[src/rtl/kernel_product_sched.sv]
// Round-robin issue scheduler for the 7x7 kernel product unit: grants one requester per cycle,
// tags each issue through a fixed-latency pipeline and tracks per-requester result-buffer credits.
module kernel_product_sched #(
   parameter int NUM_REQ   = 2,
   parameter int LATENCY   = 2,
   parameter int RES_DEPTH = 4,
   localparam int SELW     = (NUM_REQ > 1) ? $clog2(NUM_REQ) : 1,
   localparam int CW       = $clog2(RES_DEPTH + 1)
) (
   input  logic               clk,
   input  logic               rst_n,
   input  logic               enable,
   input  logic [NUM_REQ-1:0] req_valid,
   output logic [NUM_REQ-1:0] req_ready,
   output logic               mul_valid,
   output logic [SELW-1:0]    mul_sel,
   input  logic               mul_result_valid,
   output logic [NUM_REQ-1:0] res_valid,
   input  logic [NUM_REQ-1:0] res_pop,
   output logic               busy,
   output logic               err
);

   logic [SELW-1:0]                rr_ptr_q, rr_ptr_d;
   logic [NUM_REQ-1:0][CW-1:0]     credit_q, credit_d;
   logic [LATENCY-1:0]             stg_valid_q, stg_valid_d;
   logic [LATENCY-1:0][SELW-1:0]   stg_id_q, stg_id_d;
   logic                           err_q, err_d;

   logic [NUM_REQ-1:0] elig;
   logic [NUM_REQ-1:0] grant;
   logic               found;
   logic [SELW-1:0]    win;
   logic [SELW-1:0]    idx;

   // Grant: first eligible requester at or after rr_ptr, wrapping.
   always_comb begin
      found = 1'b0;
      win   = '0;
      idx   = '0;
      grant = '0;
      for (int i = 0; i < NUM_REQ; i++) begin
         elig[i] = enable & req_valid[i] & (credit_q[i] != '0);
      end
      for (int i = 0; i < NUM_REQ; i++) begin
         idx = SELW'((int'(rr_ptr_q) + i) % NUM_REQ);
         if (!found && elig[idx]) begin
            found = 1'b1;
            win   = idx;
         end
      end
      if (found) begin
         grant[win] = 1'b1;
      end
   end

   assign req_ready = grant;
   assign mul_valid = found;
   assign mul_sel   = win;
   assign busy      = |stg_valid_q;
   assign err       = err_q;

   always_comb begin
      for (int k = 0; k < NUM_REQ; k++) begin
         res_valid[k] = stg_valid_q[LATENCY-1] & mul_result_valid &
                        (stg_id_q[LATENCY-1] == SELW'(k));
      end
   end

   always_comb begin
      rr_ptr_d = rr_ptr_q;
      if (found) begin
         rr_ptr_d = (int'(win) == NUM_REQ - 1) ? '0 : win + 1'b1;
      end

      // The product unit never stalls, so the tag pipeline shifts every cycle.
      stg_valid_d[0] = found;
      stg_id_d[0]    = win;
      for (int i = 1; i < LATENCY; i++) begin
         stg_valid_d[i] = stg_valid_q[i-1];
         stg_id_d[i]    = stg_id_q[i-1];
      end

      err_d = err_q | (mul_result_valid != stg_valid_q[LATENCY-1]);

      // Pop and issue on the same requester cancel; a pop into a full credit pool is dropped.
      for (int k = 0; k < NUM_REQ; k++) begin
         credit_d[k] = credit_q[k];
         if (res_pop[k] && !grant[k]) begin
            if (credit_q[k] == CW'(RES_DEPTH)) begin
               err_d = 1'b1;
            end else begin
               credit_d[k] = credit_q[k] + 1'b1;
            end
         end else if (!res_pop[k] && grant[k]) begin
            credit_d[k] = credit_q[k] - 1'b1;
         end
      end
   end

   always_ff @(posedge clk or negedge rst_n) begin
      if (!rst_n) begin
         rr_ptr_q    <= '0;
         stg_valid_q <= '0;
         stg_id_q    <= '0;
         err_q       <= 1'b0;
         for (int k = 0; k < NUM_REQ; k++) begin
            credit_q[k] <= CW'(RES_DEPTH);
         end
      end else begin
         rr_ptr_q    <= rr_ptr_d;
         stg_valid_q <= stg_valid_d;
         stg_id_q    <= stg_id_d;
         err_q       <= err_d;
         credit_q    <= credit_d;
      end
   end

endmodule

[config.mk]
export PLATFORM = ihp-sg13g2
export DESIGN_NAME = kernel_product_sched
export DESIGN_NICKNAME = d
export VERILOG_FILES = /design/src/rtl/kernel_product_sched.sv
export SDC_FILE = /design/constraint.sdc
export NUM_CORES = 1
export LEC_CHECK = 0
export BUFFER_PORTS_ARGS = -buffer_cell sg13g2_buf_4
export CELL_PAD_IN_SITES_DETAIL_PLACEMENT = 1
export CELL_PAD_IN_SITES_GLOBAL_PLACEMENT = 2
export CORE_AREA = 20 20 83 86
export DETAILED_ROUTE_END_ITERATION = 7
export DIE_AREA = 0 0 103 106
export PLACE_DENSITY = 0.76
export SLEW_MARGIN = 40
export SYNTH_ARGS = -nofsm -noshare
export SYNTH_HDL_FRONTEND = slang
export SYNTH_SLANG_ARGS = --single-unit
[constraint.sdc]
create_clock -name clk -period 1.2 [get_ports clk]
set_input_delay 0.06 -clock clk [delete_from_list [all_inputs] [get_ports clk]]
set_output_delay 0.06 -clock clk [all_outputs]
set_load 0.02 [all_outputs]
Word-level counts from Yosys, hierarchy flattened
Cells that the tools add are included.
{ "word_totals": {"regBits": 12, "word_cells": 71} }
{ "classes": {"addsub": 6, "n_lt_le_gt_ge": 4, "eq_ne": 5, "mux": 22, "bitwise": 9, "reduce_logical": 18} }
{ "ops": {"columns": ["cell", "count"], "rows": [
  ["3-bit two-way mux", 6],
  ["1-bit two-way mux", 14],
  ["1-bit AND", 7],
  ["3-bit by 1-bit adder with 3-bit output (second input constant)", 2],
  ["3-bit == test (second input constant)", 2],
  ["1-bit logical AND", 6],
  ["1-bit by 2-bit less-than comparator with 1-bit output (second input constant)", 3],
  ["3-bit nonzero test", 2],
  ["3-bit by 1-bit subtractor with 3-bit output (second input constant)", 2],
  ["1-bit logical NOT", 5],
  ["2-bit != test (second input constant)", 2],
  ["2-bit AND reduction", 2],
  ["2-bit nonzero test", 2],
  ["1-bit adder (second input constant)", 2],
  ["2-bit two-way mux", 1],
  ["2-bit OR reduction", 1],
  ["1-bit demux with 1-bit select", 1],
  ["1-bit >= comparator (second input constant)", 1],
  ["1-bit != test", 1],
  ["1-bit inverter", 1],
  ["1-bit OR", 1]
]} }

Logic depth before layout (Yosys ltp)
Gate-level depths: netlist of run 1.
{ "logic_depth": {"depth_word": 18, "ltp_mapped": 7, "mapped_depth_nobuf": 6} }

Worst setup path before layout of run 1
No wires, ideal clock.
{ "synth_timing": {"path_type": "flip-flop to flip-flop", "start": "reg credit_q[4] in the netlist's numbering", "end": "reg err_q (netlist: err)", "arrival_time_ps": 868, "required_time_ps": 1076, "slack_ps": 208, "stages_incl_launch_ff": 7, "n_path_buf": 0, "period_less_slack_ps": 992, "path_cell_list": "dfrbpq_1 > nor2_2 > a21o_1 > or2_2 > inv_4 > nor4_2 > or4_1"} }
{ "synth_via": {"elab_chain_cells": 18, "word_cells_on_any_way": 26, "classes_between": "order compare (2); eq/ne (1); mux (14); bitwise (1); reduce/logical (8)"} }
{ "synth_lines": {"columns": ["item", "line", "text"], "rows": [
  ["from (decl)", "25", "logic [NUM_REQ-1:0][CW-1:0] credit_q, credit_d;"],
  ["from (signal, indexed assignment)", "108", "credit_q[k] <= CW'(RES_DEPTH);"],
  ["from (signal assigned)", "115", "credit_q <= credit_d;"],
  ["3-bit nonzero test (*)", "43", "elig[i] = enable & req_valid[i] & (credit_q[i] != '0);"],
  ["1-bit AND (*)", "43", null],
  ["1-bit two-way mux (implied by the code) (2 in series)", "47", "if (!found && elig[idx]) begin"],
  ["1-bit two-way mux", "47", null],
  ["1-bit logical NOT", "47", null],
  ["1-bit logical AND", "47", null],
  ["1-bit two-way mux (*)", "47", null],
  ["net mul_sel", "16", "output logic [SELW-1:0] mul_sel,"],
  ["(+3 left out)", null, null],
  ["1-bit demux with 1-bit select (*)", "53", "grant[win] = 1'b1;"],
  ["2-bit two-way mux (*)", "52", "if (found) begin"],
  ["1-bit logical NOT", "89", "if (res_pop[k] && !grant[k]) begin"],
  ["1-bit logical AND", "89", null],
  ["1-bit two-way mux", "89", null],
  ["1-bit two-way mux", "90", "if (credit_q[k] == CW'(RES_DEPTH)) begin"],
  ["1-bit two-way mux (*)", "89", null],
  ["net err_d", "28", "logic err_q, err_d;"],
  ["to (signal assigned)", "114", "err_q <= err_d;"],
  ["to (decl)", "28", null]
]} }
The timed path passes the listed nets; every way through them passes the cells marked *. The select of a mux whose other input is x is not followed.
A chain may end at the register's enable or synchronous reset.

Worst setup path after layout of run 1
{ "layout_timing": {"start": "reg credit_q[4] in the netlist's numbering", "end": "reg err_q (netlist: err)"} }
{ "layout_via": {"elab_chain_cells": 18, "word_cells_on_any_way": 26, "classes_between": "order compare (2); eq/ne (1); mux (14); bitwise (1); reduce/logical (8)"} }
{ "layout_lines": {"columns": ["item", "line"], "rows": [
  ["3-bit nonzero test", "43"],
  ["1-bit AND", "43"],
  ["1-bit two-way mux (implied by the code) (2 in series)", "47"],
  ["1-bit two-way mux", "47"],
  ["1-bit logical NOT", "47"],
  ["1-bit logical AND", "47"],
  ["1-bit two-way mux", "47"],
  ["1-bit by 2-bit less-than comparator with 1-bit output (implied by the code) or 1-bit >= comparator (tied branches)", "53"],
  ["(+2 left out)", null],
  ["1-bit demux with 1-bit select", "53"],
  ["2-bit two-way mux", "52"],
  ["1-bit logical NOT", "89"],
  ["1-bit logical AND", "89"],
  ["1-bit two-way mux", "89"],
  ["1-bit two-way mux", "90"],
  ["1-bit two-way mux (*)", "89"],
  ["net err_d", "28"]
]} }
Marks and branches as above.

==> results of run 1 <==
[power groups by stage]
stage                     registers, mW  clock network, mW  logic (mW)
after global placement            0.819                  0       0.503
after detailed placement          0.822                  0       0.506
after global routing              0.824              0.149       0.559
final                             0.809              0.127       0.499
after floorplan                   0.816                  0       0.357
after CTS                         0.812              0.129       0.510
[logic make-up after synthesis]
group | synth area share, %
buffers and inverters | 4.96
XOR/XNOR | 4.53
flip-flops | 45.9
multiplexers | 4.39
AO/OA/AOI/OAI | 12.7
AND/OR/NAND/NOR | 27.5
[final cells by class]
class | instances | area [sq um]
clock buffer | 3 | 27.2
fill | 282 | 2240
inverter | 5 | 32.7
multi-input combinational | 59 | 630
sequential | 12 | 588
timing repair buffer | 20 | 254
[synthesized netlist by cell type (2+ instances only)]
master    count
a21oi_2       2
and2_1        3
o21ai_1       6
nor2_1        5
nor3_1        3
dfrbpq_1     12
nor2_2        2
nand3_1       3
mux2_1        2
xor2_1        2
nor4_1        2
nand2_1       8
or2_1         2
inv_1         4
xnor2_1       2
a21o_1        3
a22oi_1       3
nand3b_1      2
[sequential cells by signal, summed over array words and instances (netlist names)]
name         cells
stg_id_q         1
err              1
stg_id_d         1
credit_q         6
stg_valid_q      2
rr_ptr_q         1
[worst max path at each step]
| stage | startpoint | to | slack (ns) |
|---|---|---|---|
| 4_1_cts | credit_q[4]$_DFFE_PN0P_ | err$_DFF_PN0_ | 0.12 |
| 5_1_grt | credit_q[4]$_DFFE_PN0P_ | err$_DFF_PN0_ | 0.05 |
| 2_1_floorplan | credit_q[4]$_DFFE_PN0P_ | err$_DFF_PN0_ | 0.21 |
| 6_report | credit_q[4]$_DFFE_PN0P_ | err$_DFF_PN0_ | 0.12 |
| 3_5_place_dp | credit_q[4]$_DFFE_PN0P_ | err$_DFF_PN0_ | 0.13 |
| 3_3_place_gp | credit_q[0]$_DFFE_PN0P_ | err$_DFF_PN0_ | 0.13 |
[metrics by stage]
step | setup WS, ns | total power, mW
5_1_grt | 0.0487 | 1.53
2_1_floorplan | 0.208 | 1.17
6_report | 0.117 | 1.44
4_1_cts | 0.120 | 1.45
3_3_place_gp | 0.132 | 1.32
3_5_place_dp | 0.134 | 1.33
[metal layers]
metal   track usage (%)  vias to the layer above  part of all wire (%)
Metal1                -                      322                     -
Metal2             8.51                      269                    54
Metal3             5.50                        2                    46
Metal4                0                        0                 0.085
Metal5                0                        -                     0
[critical path, cell delays in order (launching register included)]
cell and delay, ns:
dfrbpq_1 0.27, nor2_2 0.08, a21o_1 0.16, or2_2 0.18
inv_4 0.04, nor4_2 0.04, or4_1 0.20
==> reports/results.ini, run 1 <==
[floorplan]
die_width_microns=103
fp.dieH_microns=106
dieArea_sq_um=10900
floorplan.initialDensity_pct=33.9
io_pins=16
rows=16
tap_cells=0
core_area_sq_um=3770

[global_route]
grt_pass1_wl_microns=4000
grt_remaining_overflow=0
grt_use_total_pct=3.39
grt_pass1_vias=656
antenna_found_initial=0
grt_start_max_net_pins=9

[power]
p_seq_share_pct=56.4
intPower_mw=1.02
leakage_nw=139
p_sw_share_pct=29.2
power_switching_mw=0.419
clkPwrFrac_pct=8.9
ir_drop_mv=4.21
comb_power_share_pct=34.8
p_per_area_nw_per_um2=938

[logic_synthesis]
synth_top_cell_by_area=dfrbpq_1
synth_top_area_share_pct=45.9
netlist_instances=78
yosysSeqAreaShare_pct=45.9
synth.ff_latch_count=12
synth_nets=86
synth_area_sq_um=1280
synth_ff_type=dfrbpq_1
yosysWarnings=1
yosys-top-cells-area=dfrbpq_1 (46%), nand2_1 (4.5%), o21ai_1 (4.2%), a21o_1 (3.0%), mux2_1 (2.8%)
yosys.cell_types.count=30
synth_area_per_cell_sq_um=16.4

[clocking]
cts_tree=built
clk_path_buf_depth=2
numCtsBuffers=3
clock-sinks=12
clk_latency_ns=0.16
path_clk_slew_ns=0.07
ctsHoldBuffers=0
cts_resized=0
root_buffer=buf_2
htree_num_levels=1
postCtsSetupRepairBufs=0

[timing]
hold_viol=0
tightest_slew_ns=0.250
max_freq_mhz=924
setup_viol=0
fanout_violations=0
hold_ws_ns=0.100
drv_slew=0
finalCriticalPeriod_ns=1.08
skew_ns=0.00318
tns_ns=0
slew_headroom_pct=90.0
finalCritPeriodShare_pct=90.2
rsz0062_at_grt=false

[finish]
final_cells=99
diodes=0
design_area_sq_um=1530
area_delta_synth_final_pct=19.5
fin_util_pct=40.6
layout_common_cells=buf_4 (15), dfrbpq_1 (12), nand2_1 (8), o21ai_1 (6)
final_common_cell=buf_4
final_net_count=109
drive_above_1_share_pct=26.3

[setup_path]
crit_arrival_ns=1.13
worstReg2RegEnd=err$_DFF_PN0_
crit_path_start_kind=flop
rr_startpoint=credit_q[4]$_DFFE_PN0P_
worstPathMaxFanout=6
critPathCaptureType=flop
r2r.worst_path.cells=6
cp_data_required_time_ns=1.25
crit_type=flop to flop
r2r_slack_ns=0.12

[place]
dp_hpwl_microns=1990
place.gp.congestion=0.507
io_buffer_count=15
place_inst=96
placed_area_sq_um=1500

[detailed_routing]
postRouteAntennaNets=0
via_per_inst=5.99
post_drt_wl_per_cell_microns=23.8
drc_errors=0
wl_metal4_microns=2
wl_metal2_microns=1270
dr.first_iter.drc_count=19
vias=593
metal3_length_microns=1090
wl_microns=2360
dr.pass1.iters=4

[outcome]
status=finished, final reports clean

[min_path]
hp-class=primary input to async pin

[flow_run]
cap_violations=0

(Power assumes the default switching activity.)
==> inputs of run 2 (changes only) <==
--- a/config.mk
+++ b/config.mk
@@ -9,6 +9,7 @@
 export CELL_PAD_IN_SITES_DETAIL_PLACEMENT = 1
 export CELL_PAD_IN_SITES_GLOBAL_PLACEMENT = 2
 export CORE_AREA = 20 20 83 86
+export CTS_BUF_LIST = sg13g2_buf_8 sg13g2_buf_16
 export DETAILED_ROUTE_END_ITERATION = 7
 export DIE_AREA = 0 0 103 106
 export PLACE_DENSITY = 0.76
==> run 2 against run 1 <==
Effect of this change:
- global-route usage barely moved
- sequential cell count unchanged
- hold slack gained 0.044 ns
- via count rose by 1.3%
- critical path type unchanged
- largest power group unchanged
==> reports/results.ini, run 2 (synthesized netlist as in run 1, its figures left out) <==
[power]
p_per_area_nw_per_um2=1010  ; was 938 nW/um^2
power_switching_mw=0.431  ; was 0.419 mW
p_seq_share_pct=51.4  ; was 56.4%
clkPwrFrac_pct=17.2  ; was 8.9%
p_sw_share_pct=27.1  ; was 29.2%
intPower_mw=1.16  ; was 1.02 mW
ir_drop_mv=3.93  ; was 4.21 mV
leakage_nw=138  ; was 139 nW
total_power_mw=1.59  ; was 1.44 mW
comb_power_share_pct=31.5  ; was 34.8%

[setup_path]
crit_family=simple AND/OR/NAND/NOR gates  ; unchanged
r2r.worst_path.cells=6  ; unchanged
r2r_slack_ns=0.13  ; was 0.12 ns
cp_cell_sequence=nor2_2 -> a21o_1 -> or2_2 -> inv_4 -> nor4_2 -> or4_1  ; unchanged
crit_path_start_kind=flop  ; unchanged
worstReg2RegEnd=err$_DFF_PN0_  ; unchanged
max_stage_delay_ns=0.25  ; was 0.27 ns
cp_data_required_time_ns=1.21  ; was 1.25 ns
rr_startpoint=credit_q[4]$_DFFE_PN0P_  ; unchanged
crit_type=flop to flop  ; unchanged
critPathCaptureType=flop  ; unchanged
critical_path_buf_inv_count=1  ; unchanged
crit_arrival_ns=1.07  ; was 1.13 ns
worstPathMaxFanout=6  ; unchanged
cp_slowest_cell=dfrbpq_1  ; unchanged

[floorplan]
rows=16  ; unchanged
tap_cells=0  ; unchanged
die_width_microns=103  ; unchanged
core_area_sq_um=3770  ; unchanged
dieArea_sq_um=10900  ; unchanged
floorplan.initialDensity_pct=33.9  ; unchanged
io_pins=16  ; unchanged
fp.dieH_microns=106  ; unchanged

[timing]
tightest_slew_ns=0.244  ; was 0.250 ns
setup_ws_ns=0.133  ; was 0.117 ns
slew_headroom_pct=90.3  ; was 90.0%
finalCritPeriodShare_pct=88.9  ; was 90.2%
setup_viol=0  ; unchanged
drv_slew=0  ; unchanged
fanout_violations=0  ; unchanged
rsz0062_at_grt=false  ; unchanged
hold_viol=0  ; unchanged
finalCriticalPeriod_ns=1.07  ; was 1.08 ns
skew_ns=0.000852  ; was 0.00318 ns
tns_ns=0  ; unchanged
max_freq_mhz=937  ; was 924 MHz

[detailed_routing]
dr.first_iter.drc_count=31  ; was 19
via_per_inst=6.07  ; was 5.99
dr.pass1.iters=4  ; unchanged
vias=601  ; was 593
postRouteAntennaNets=0  ; unchanged
drc_errors=0  ; unchanged
post_drt_wl_per_cell_microns=23.7  ; was 23.8 microns
wl_microns=2340  ; was 2360 microns

[clocking]
ctsHoldBuffers=0  ; unchanged
clock-sinks=12  ; unchanged
root_buffer=buf_8  ; was buf_2
htree_num_levels=1  ; unchanged
clk_latency_ns=0.12  ; was 0.16 ns
path_clk_slew_ns=0.03  ; was 0.07 ns
numCtsBuffers=3  ; unchanged
cts_tree=built  ; unchanged
clk_path_buf_depth=2  ; unchanged
postCtsSetupRepairBufs=0  ; unchanged
cts_resized=0  ; unchanged

[finish]
regMostFlops=credit_q  ; unchanged
final_common_cell=buf_4  ; unchanged
n_fill_cell=275  ; was 282
layout_common_cells=buf_4 (15), dfrbpq_1 (12), nand2_1 (8), o21ai_1 (6)  ; unchanged
drive_above_1_share_pct=26.3  ; unchanged
area_delta_synth_final_pct=22.9  ; was 19.5%
largestRegisters=credit_q (6), stg_valid_q (2)  ; unchanged
seq_area_sq_um=588  ; unchanged
multi_input_area_sq_um=630  ; unchanged
final_cells=99  ; unchanged
diodes=0  ; unchanged
final_net_count=109  ; unchanged
largest_reg_flops=6  ; unchanged

[min_path]
hp-class=primary input to async pin  ; unchanged

[global_route]
grt_start_max_net_pins=9  ; unchanged
grt_remaining_overflow=0  ; unchanged
grt_use_total_pct=3.40  ; was 3.39%
grt_pass1_vias=652  ; was 656
antenna_found_initial=0  ; unchanged
grt_pass1_wl_microns=4020  ; was 4000 microns

[outcome]
status=finished, final reports clean  ; unchanged

[place]
dp_hpwl_microns=1990  ; unchanged
place.gp.congestion=0.507  ; unchanged
io_buffer_count=15  ; unchanged
place_inst=96  ; unchanged
post-place-ws_ns=0.134  ; unchanged

[flow_run]
cap_violations=0  ; unchanged

[run 2: changes by cell type in the layout (fill, tap and decap cells not counted)]
cell / previous run / this run
buf_2: 3 / 0
buf_8: 0 / 3
[run 2: final cells by class]
type | instances | share of cell area (%)
clock buffers | 3 | 4.49
inverters | 5 | 2.07
flip-flops and latches | 12 | 37.3
multi-input cells | 59 | 40.0
repair buffers | 20 | 16.1
[run 2: power by group through the flow]
stage          clock network, mW  registers (mW)  logic (mW)
4_1_cts                    0.278           0.818       0.510
3_5_place_dp                   0           0.822       0.506
3_3_place_gp                   0           0.819       0.503
6_report                   0.273           0.815       0.500
2_1_floorplan                  0           0.816       0.357
5_1_grt                    0.300           0.831       0.559
[run 2: how the worst max path moves through the flow]
stage                     cells after the start                     from             to
final                                         6  credit_q[4]$_DFFE_PN0P_  err$_DFF_PN0_
after global routing                          6  credit_q[0]$_DFFE_PN0P_  err$_DFF_PN0_
after CTS                                     6  credit_q[4]$_DFFE_PN0P_  err$_DFF_PN0_
after detailed placement                      6  credit_q[4]$_DFFE_PN0P_  err$_DFF_PN0_
after global placement                        6  credit_q[0]$_DFFE_PN0P_  err$_DFF_PN0_
after floorplan                               6  credit_q[4]$_DFFE_PN0P_  err$_DFF_PN0_
[run 2: per-stage QoR]
stage / hold slack, ns / utilization [%] / cell area (sq um)
floorplan: 0.157 / - / 1280
finish: 0.144 / 41.7 / 1570
detailed placement: 0.185 / 39.9 / 1500
global route: 0.145 / 41.7 / 1570
CTS: 0.145 / 41.7 / 1570
global placement: 0.185 / 39.9 / 1500
[run 2: routing by layer]
metal / up-vias / GRT usage [%] / routed length [microns]
Metal1: 323 / - / -
Metal3: 2 / 5.43 / 1090
Metal2: 276 / 8.64 / 1250
Metal5: - / 0 / 0
Metal4: 0 / 0 / 3
==> inputs of run 3 (changes only) <==
==> constraint.sdc (replaced) <==
create_clock -name clk -period 1.4 [get_ports clk]
set_input_delay 0.07 -clock clk [delete_from_list [all_inputs] [get_ports clk]]
set_output_delay 0.07 -clock clk [all_outputs]
set_load 0.02 [all_outputs]
==> run 3 against run 2 <==
Effect of this change:
- combinational power shrank 20%
- critical path depth decreased by 1
- design area decreased by 1.4%
- clock skew up 0.0020 ns
- sequential share of layout area up 0.52 points
- die area unchanged
- register-to-register slack better by 0.17 ns
==> reports/results.ini, run 3 (synthesized netlist as in run 1, its figures left out) <==
[finish]
final_net_count=106  ; was 109
seq_area_sq_um=588  ; unchanged
diodes=0  ; unchanged
final_common_cell=buf_4  ; unchanged
largestRegisters=credit_q (6), stg_valid_q (2)  ; unchanged
largest_reg_flops=6  ; unchanged
n_fill_cell=268  ; was 275
fin_util_pct=41.2  ; was 41.7%
drive_above_1_share_pct=27.1  ; was 26.3%
area_delta_synth_final_pct=21.2  ; was 22.9%
multi_input_area_sq_um=630  ; unchanged
layout_common_cells=buf_4 (15), dfrbpq_1 (12), nand2_1 (8), o21ai_1 (6), nor2_1 (5)  ; was buf_4 (15), dfrbpq_1 (12), nand2_1 (8), o21ai_1 (6)
regMostFlops=credit_q  ; unchanged
design_area_sq_um=1550  ; was 1570 sq um

[detailed_routing]
dr.first_iter.drc_count=26  ; was 31
post_drt_wl_per_cell_microns=25.8  ; was 23.7 microns
via_per_inst=6.34  ; was 6.07
metal3_length_microns=1130  ; was 1090 microns
wl_metal4_microns=5  ; was 3 microns
vias=609  ; was 601
postRouteAntennaNets=0  ; unchanged
dr.pass1.iters=4  ; unchanged
wl_microns=2470  ; was 2340 microns
wl_metal2_microns=1340  ; was 1250 microns
drc_errors=0  ; unchanged

[global_route]
grt_pass1_vias=686  ; was 652
grt_remaining_overflow=0  ; unchanged
grt_start_max_net_pins=9  ; unchanged
grt_use_total_pct=3.41  ; was 3.40%
grt_pass1_wl_microns=4110  ; was 4020 microns
antenna_found_initial=0  ; unchanged

[setup_path]
cp_cell_sequence=nor2_2 -> a21oi_2 -> nor3_1 -> mux2_2 -> mux2_1  ; was nor2_2 -> a21o_1 -> or2_2 -> inv_4 -> nor4_2 -> or4_1
cp_slowest_cell=dfrbpq_1  ; unchanged
worstReg2RegEnd=credit_q[1]$_DFFE_PN0P_  ; was err$_DFF_PN0_
r2r_slack_ns=0.30  ; was 0.13 ns
crit_type=flop to flop  ; unchanged
max_stage_delay_ns=0.25  ; about the same
crit_path_start_kind=flop  ; unchanged
rr_startpoint=credit_q[3]$_DFFE_PN0P_  ; was credit_q[4]$_DFFE_PN0P_
crit_family=multiplexers  ; was simple AND/OR/NAND/NOR gates
cp_data_required_time_ns=1.41  ; was 1.21 ns
critPathCaptureType=flop  ; unchanged
critical_path_buf_inv_count=0  ; was 1
worstPathMaxFanout=8  ; was 6
crit_start=credit_q[3]$_DFFE_PN0P_  ; was credit_q[4]$_DFFE_PN0P_
r2r.worst_path.cells=5  ; was 6
crit_arrival_ns=1.11  ; was 1.07 ns

[timing]
skew_ns=0.00284  ; was 0.000852 ns
finalCriticalPeriod_ns=1.10  ; was 1.07 ns
fanout_violations=0  ; unchanged
slew_headroom_pct=89.8  ; was 90.3%
tns_ns=0  ; unchanged
drv_slew=0  ; unchanged
finalCritPeriodShare_pct=78.6  ; was 88.9%
tightest_slew_ns=0.256  ; was 0.244 ns
rsz0062_at_grt=false  ; unchanged
setup_viol=0  ; unchanged
max_freq_mhz=908  ; was 937 MHz
hold_ws_ns=0.154  ; was 0.144 ns
hold_viol=0  ; unchanged

[place]
io_buffer_count=15  ; unchanged
place.gp.congestion=0.491  ; was 0.507
dp_hpwl_microns=1970  ; was 1990 microns
placed_area_sq_um=1480  ; was 1500 sq um

[power]
leakage_nw=139  ; was 138 nW
p_per_area_nw_per_um2=879  ; was 1010 nW/um^2
ir_drop_mv=3.19  ; was 3.93 mV
total_power_mw=1.37  ; was 1.59 mW

[floorplan]
core_area_sq_um=3770  ; unchanged
die_width_microns=103  ; unchanged
dieArea_sq_um=10900  ; unchanged
tap_cells=0  ; unchanged
floorplan.initialDensity_pct=33.9  ; unchanged
io_pins=16  ; unchanged
rows=16  ; unchanged
fp.dieH_microns=106  ; unchanged

[clocking]
cts_tree=built  ; unchanged
postCtsSetupRepairBufs=0  ; unchanged
cts_resized=0  ; unchanged
clk_latency_ns=0.13  ; was 0.12 ns
numCtsBuffers=3  ; unchanged
root_buffer=buf_8  ; unchanged
clock-sinks=12  ; unchanged
path_clk_slew_ns=0.03  ; about the same
ctsHoldBuffers=0  ; unchanged
clk_path_buf_depth=2  ; unchanged
htree_num_levels=1  ; unchanged

[min_path]
hp-class=primary input to async pin  ; unchanged

[outcome]
status=finished, final reports clean  ; unchanged

[flow_run]
cap_violations=0  ; unchanged

[run 3: cell count changes in the layout (fill, tap and decap cells not counted)]
| cell | delta |
|---|---|
| buf_1 | -3 |
[run 3: per-stage QoR]
step / setup slack (ns) / cells
global placement: 0.327 / 93
finish: 0.299 / 96
global route: 0.230 / 96
detailed placement: 0.318 / 93
floorplan: 0.408 / 78
CTS: 0.306 / 96
[run 3: area by class of cell]
type	instances	share of cell area, %
repair buffers	17	15.0
clock buffers	3	4.56
inverters	5	2.10
flip-flops and latches	12	37.9
multi-input cells	59	40.5
[run 3: report_power, final]
group          internal (mW)  switching (mW)
Clock                  0.158          0.0825
Sequential             0.624           0.102
Combinational          0.202           0.198
[run 3: per-layer routing]
| metal | GRT usage, % | share of wire, % | up-vias |
|---|---|---|---|
| Metal2 | 8.78 | 54 | 287 |
| Metal5 | 0 | 0 | - |
| Metal1 | - | - | 318 |
| Metal4 | 0 | 0.20 | 0 |
| Metal3 | 5.37 | 46 | 4 |
[run 3: how the worst max path moves through the flow]
| stage | end | slack (ns) | cells past startpoint |
|---|---|---|---|
| after floorplan | err$_DFF_PN0_ | 0.41 | 6 |
| after global placement | err$_DFF_PN0_ | 0.33 | 6 |
| after detailed placement | credit_q[1]$_DFFE_PN0P_ | 0.32 | 5 |
| after CTS | credit_q[1]$_DFFE_PN0P_ | 0.31 | 5 |
| after global routing | credit_q[1]$_DFFE_PN0P_ | 0.23 | 5 |
| final | credit_q[1]$_DFFE_PN0P_ | 0.30 | 5 |
[run 3: worst reg2reg max path, stage by stage (launching register included)]
cell and delay (ns):
dfrbpq_1 0.25, nor2_2 0.10, a21oi_2 0.10, nor3_1 0.19
mux2_2 0.23, mux2_1 0.11
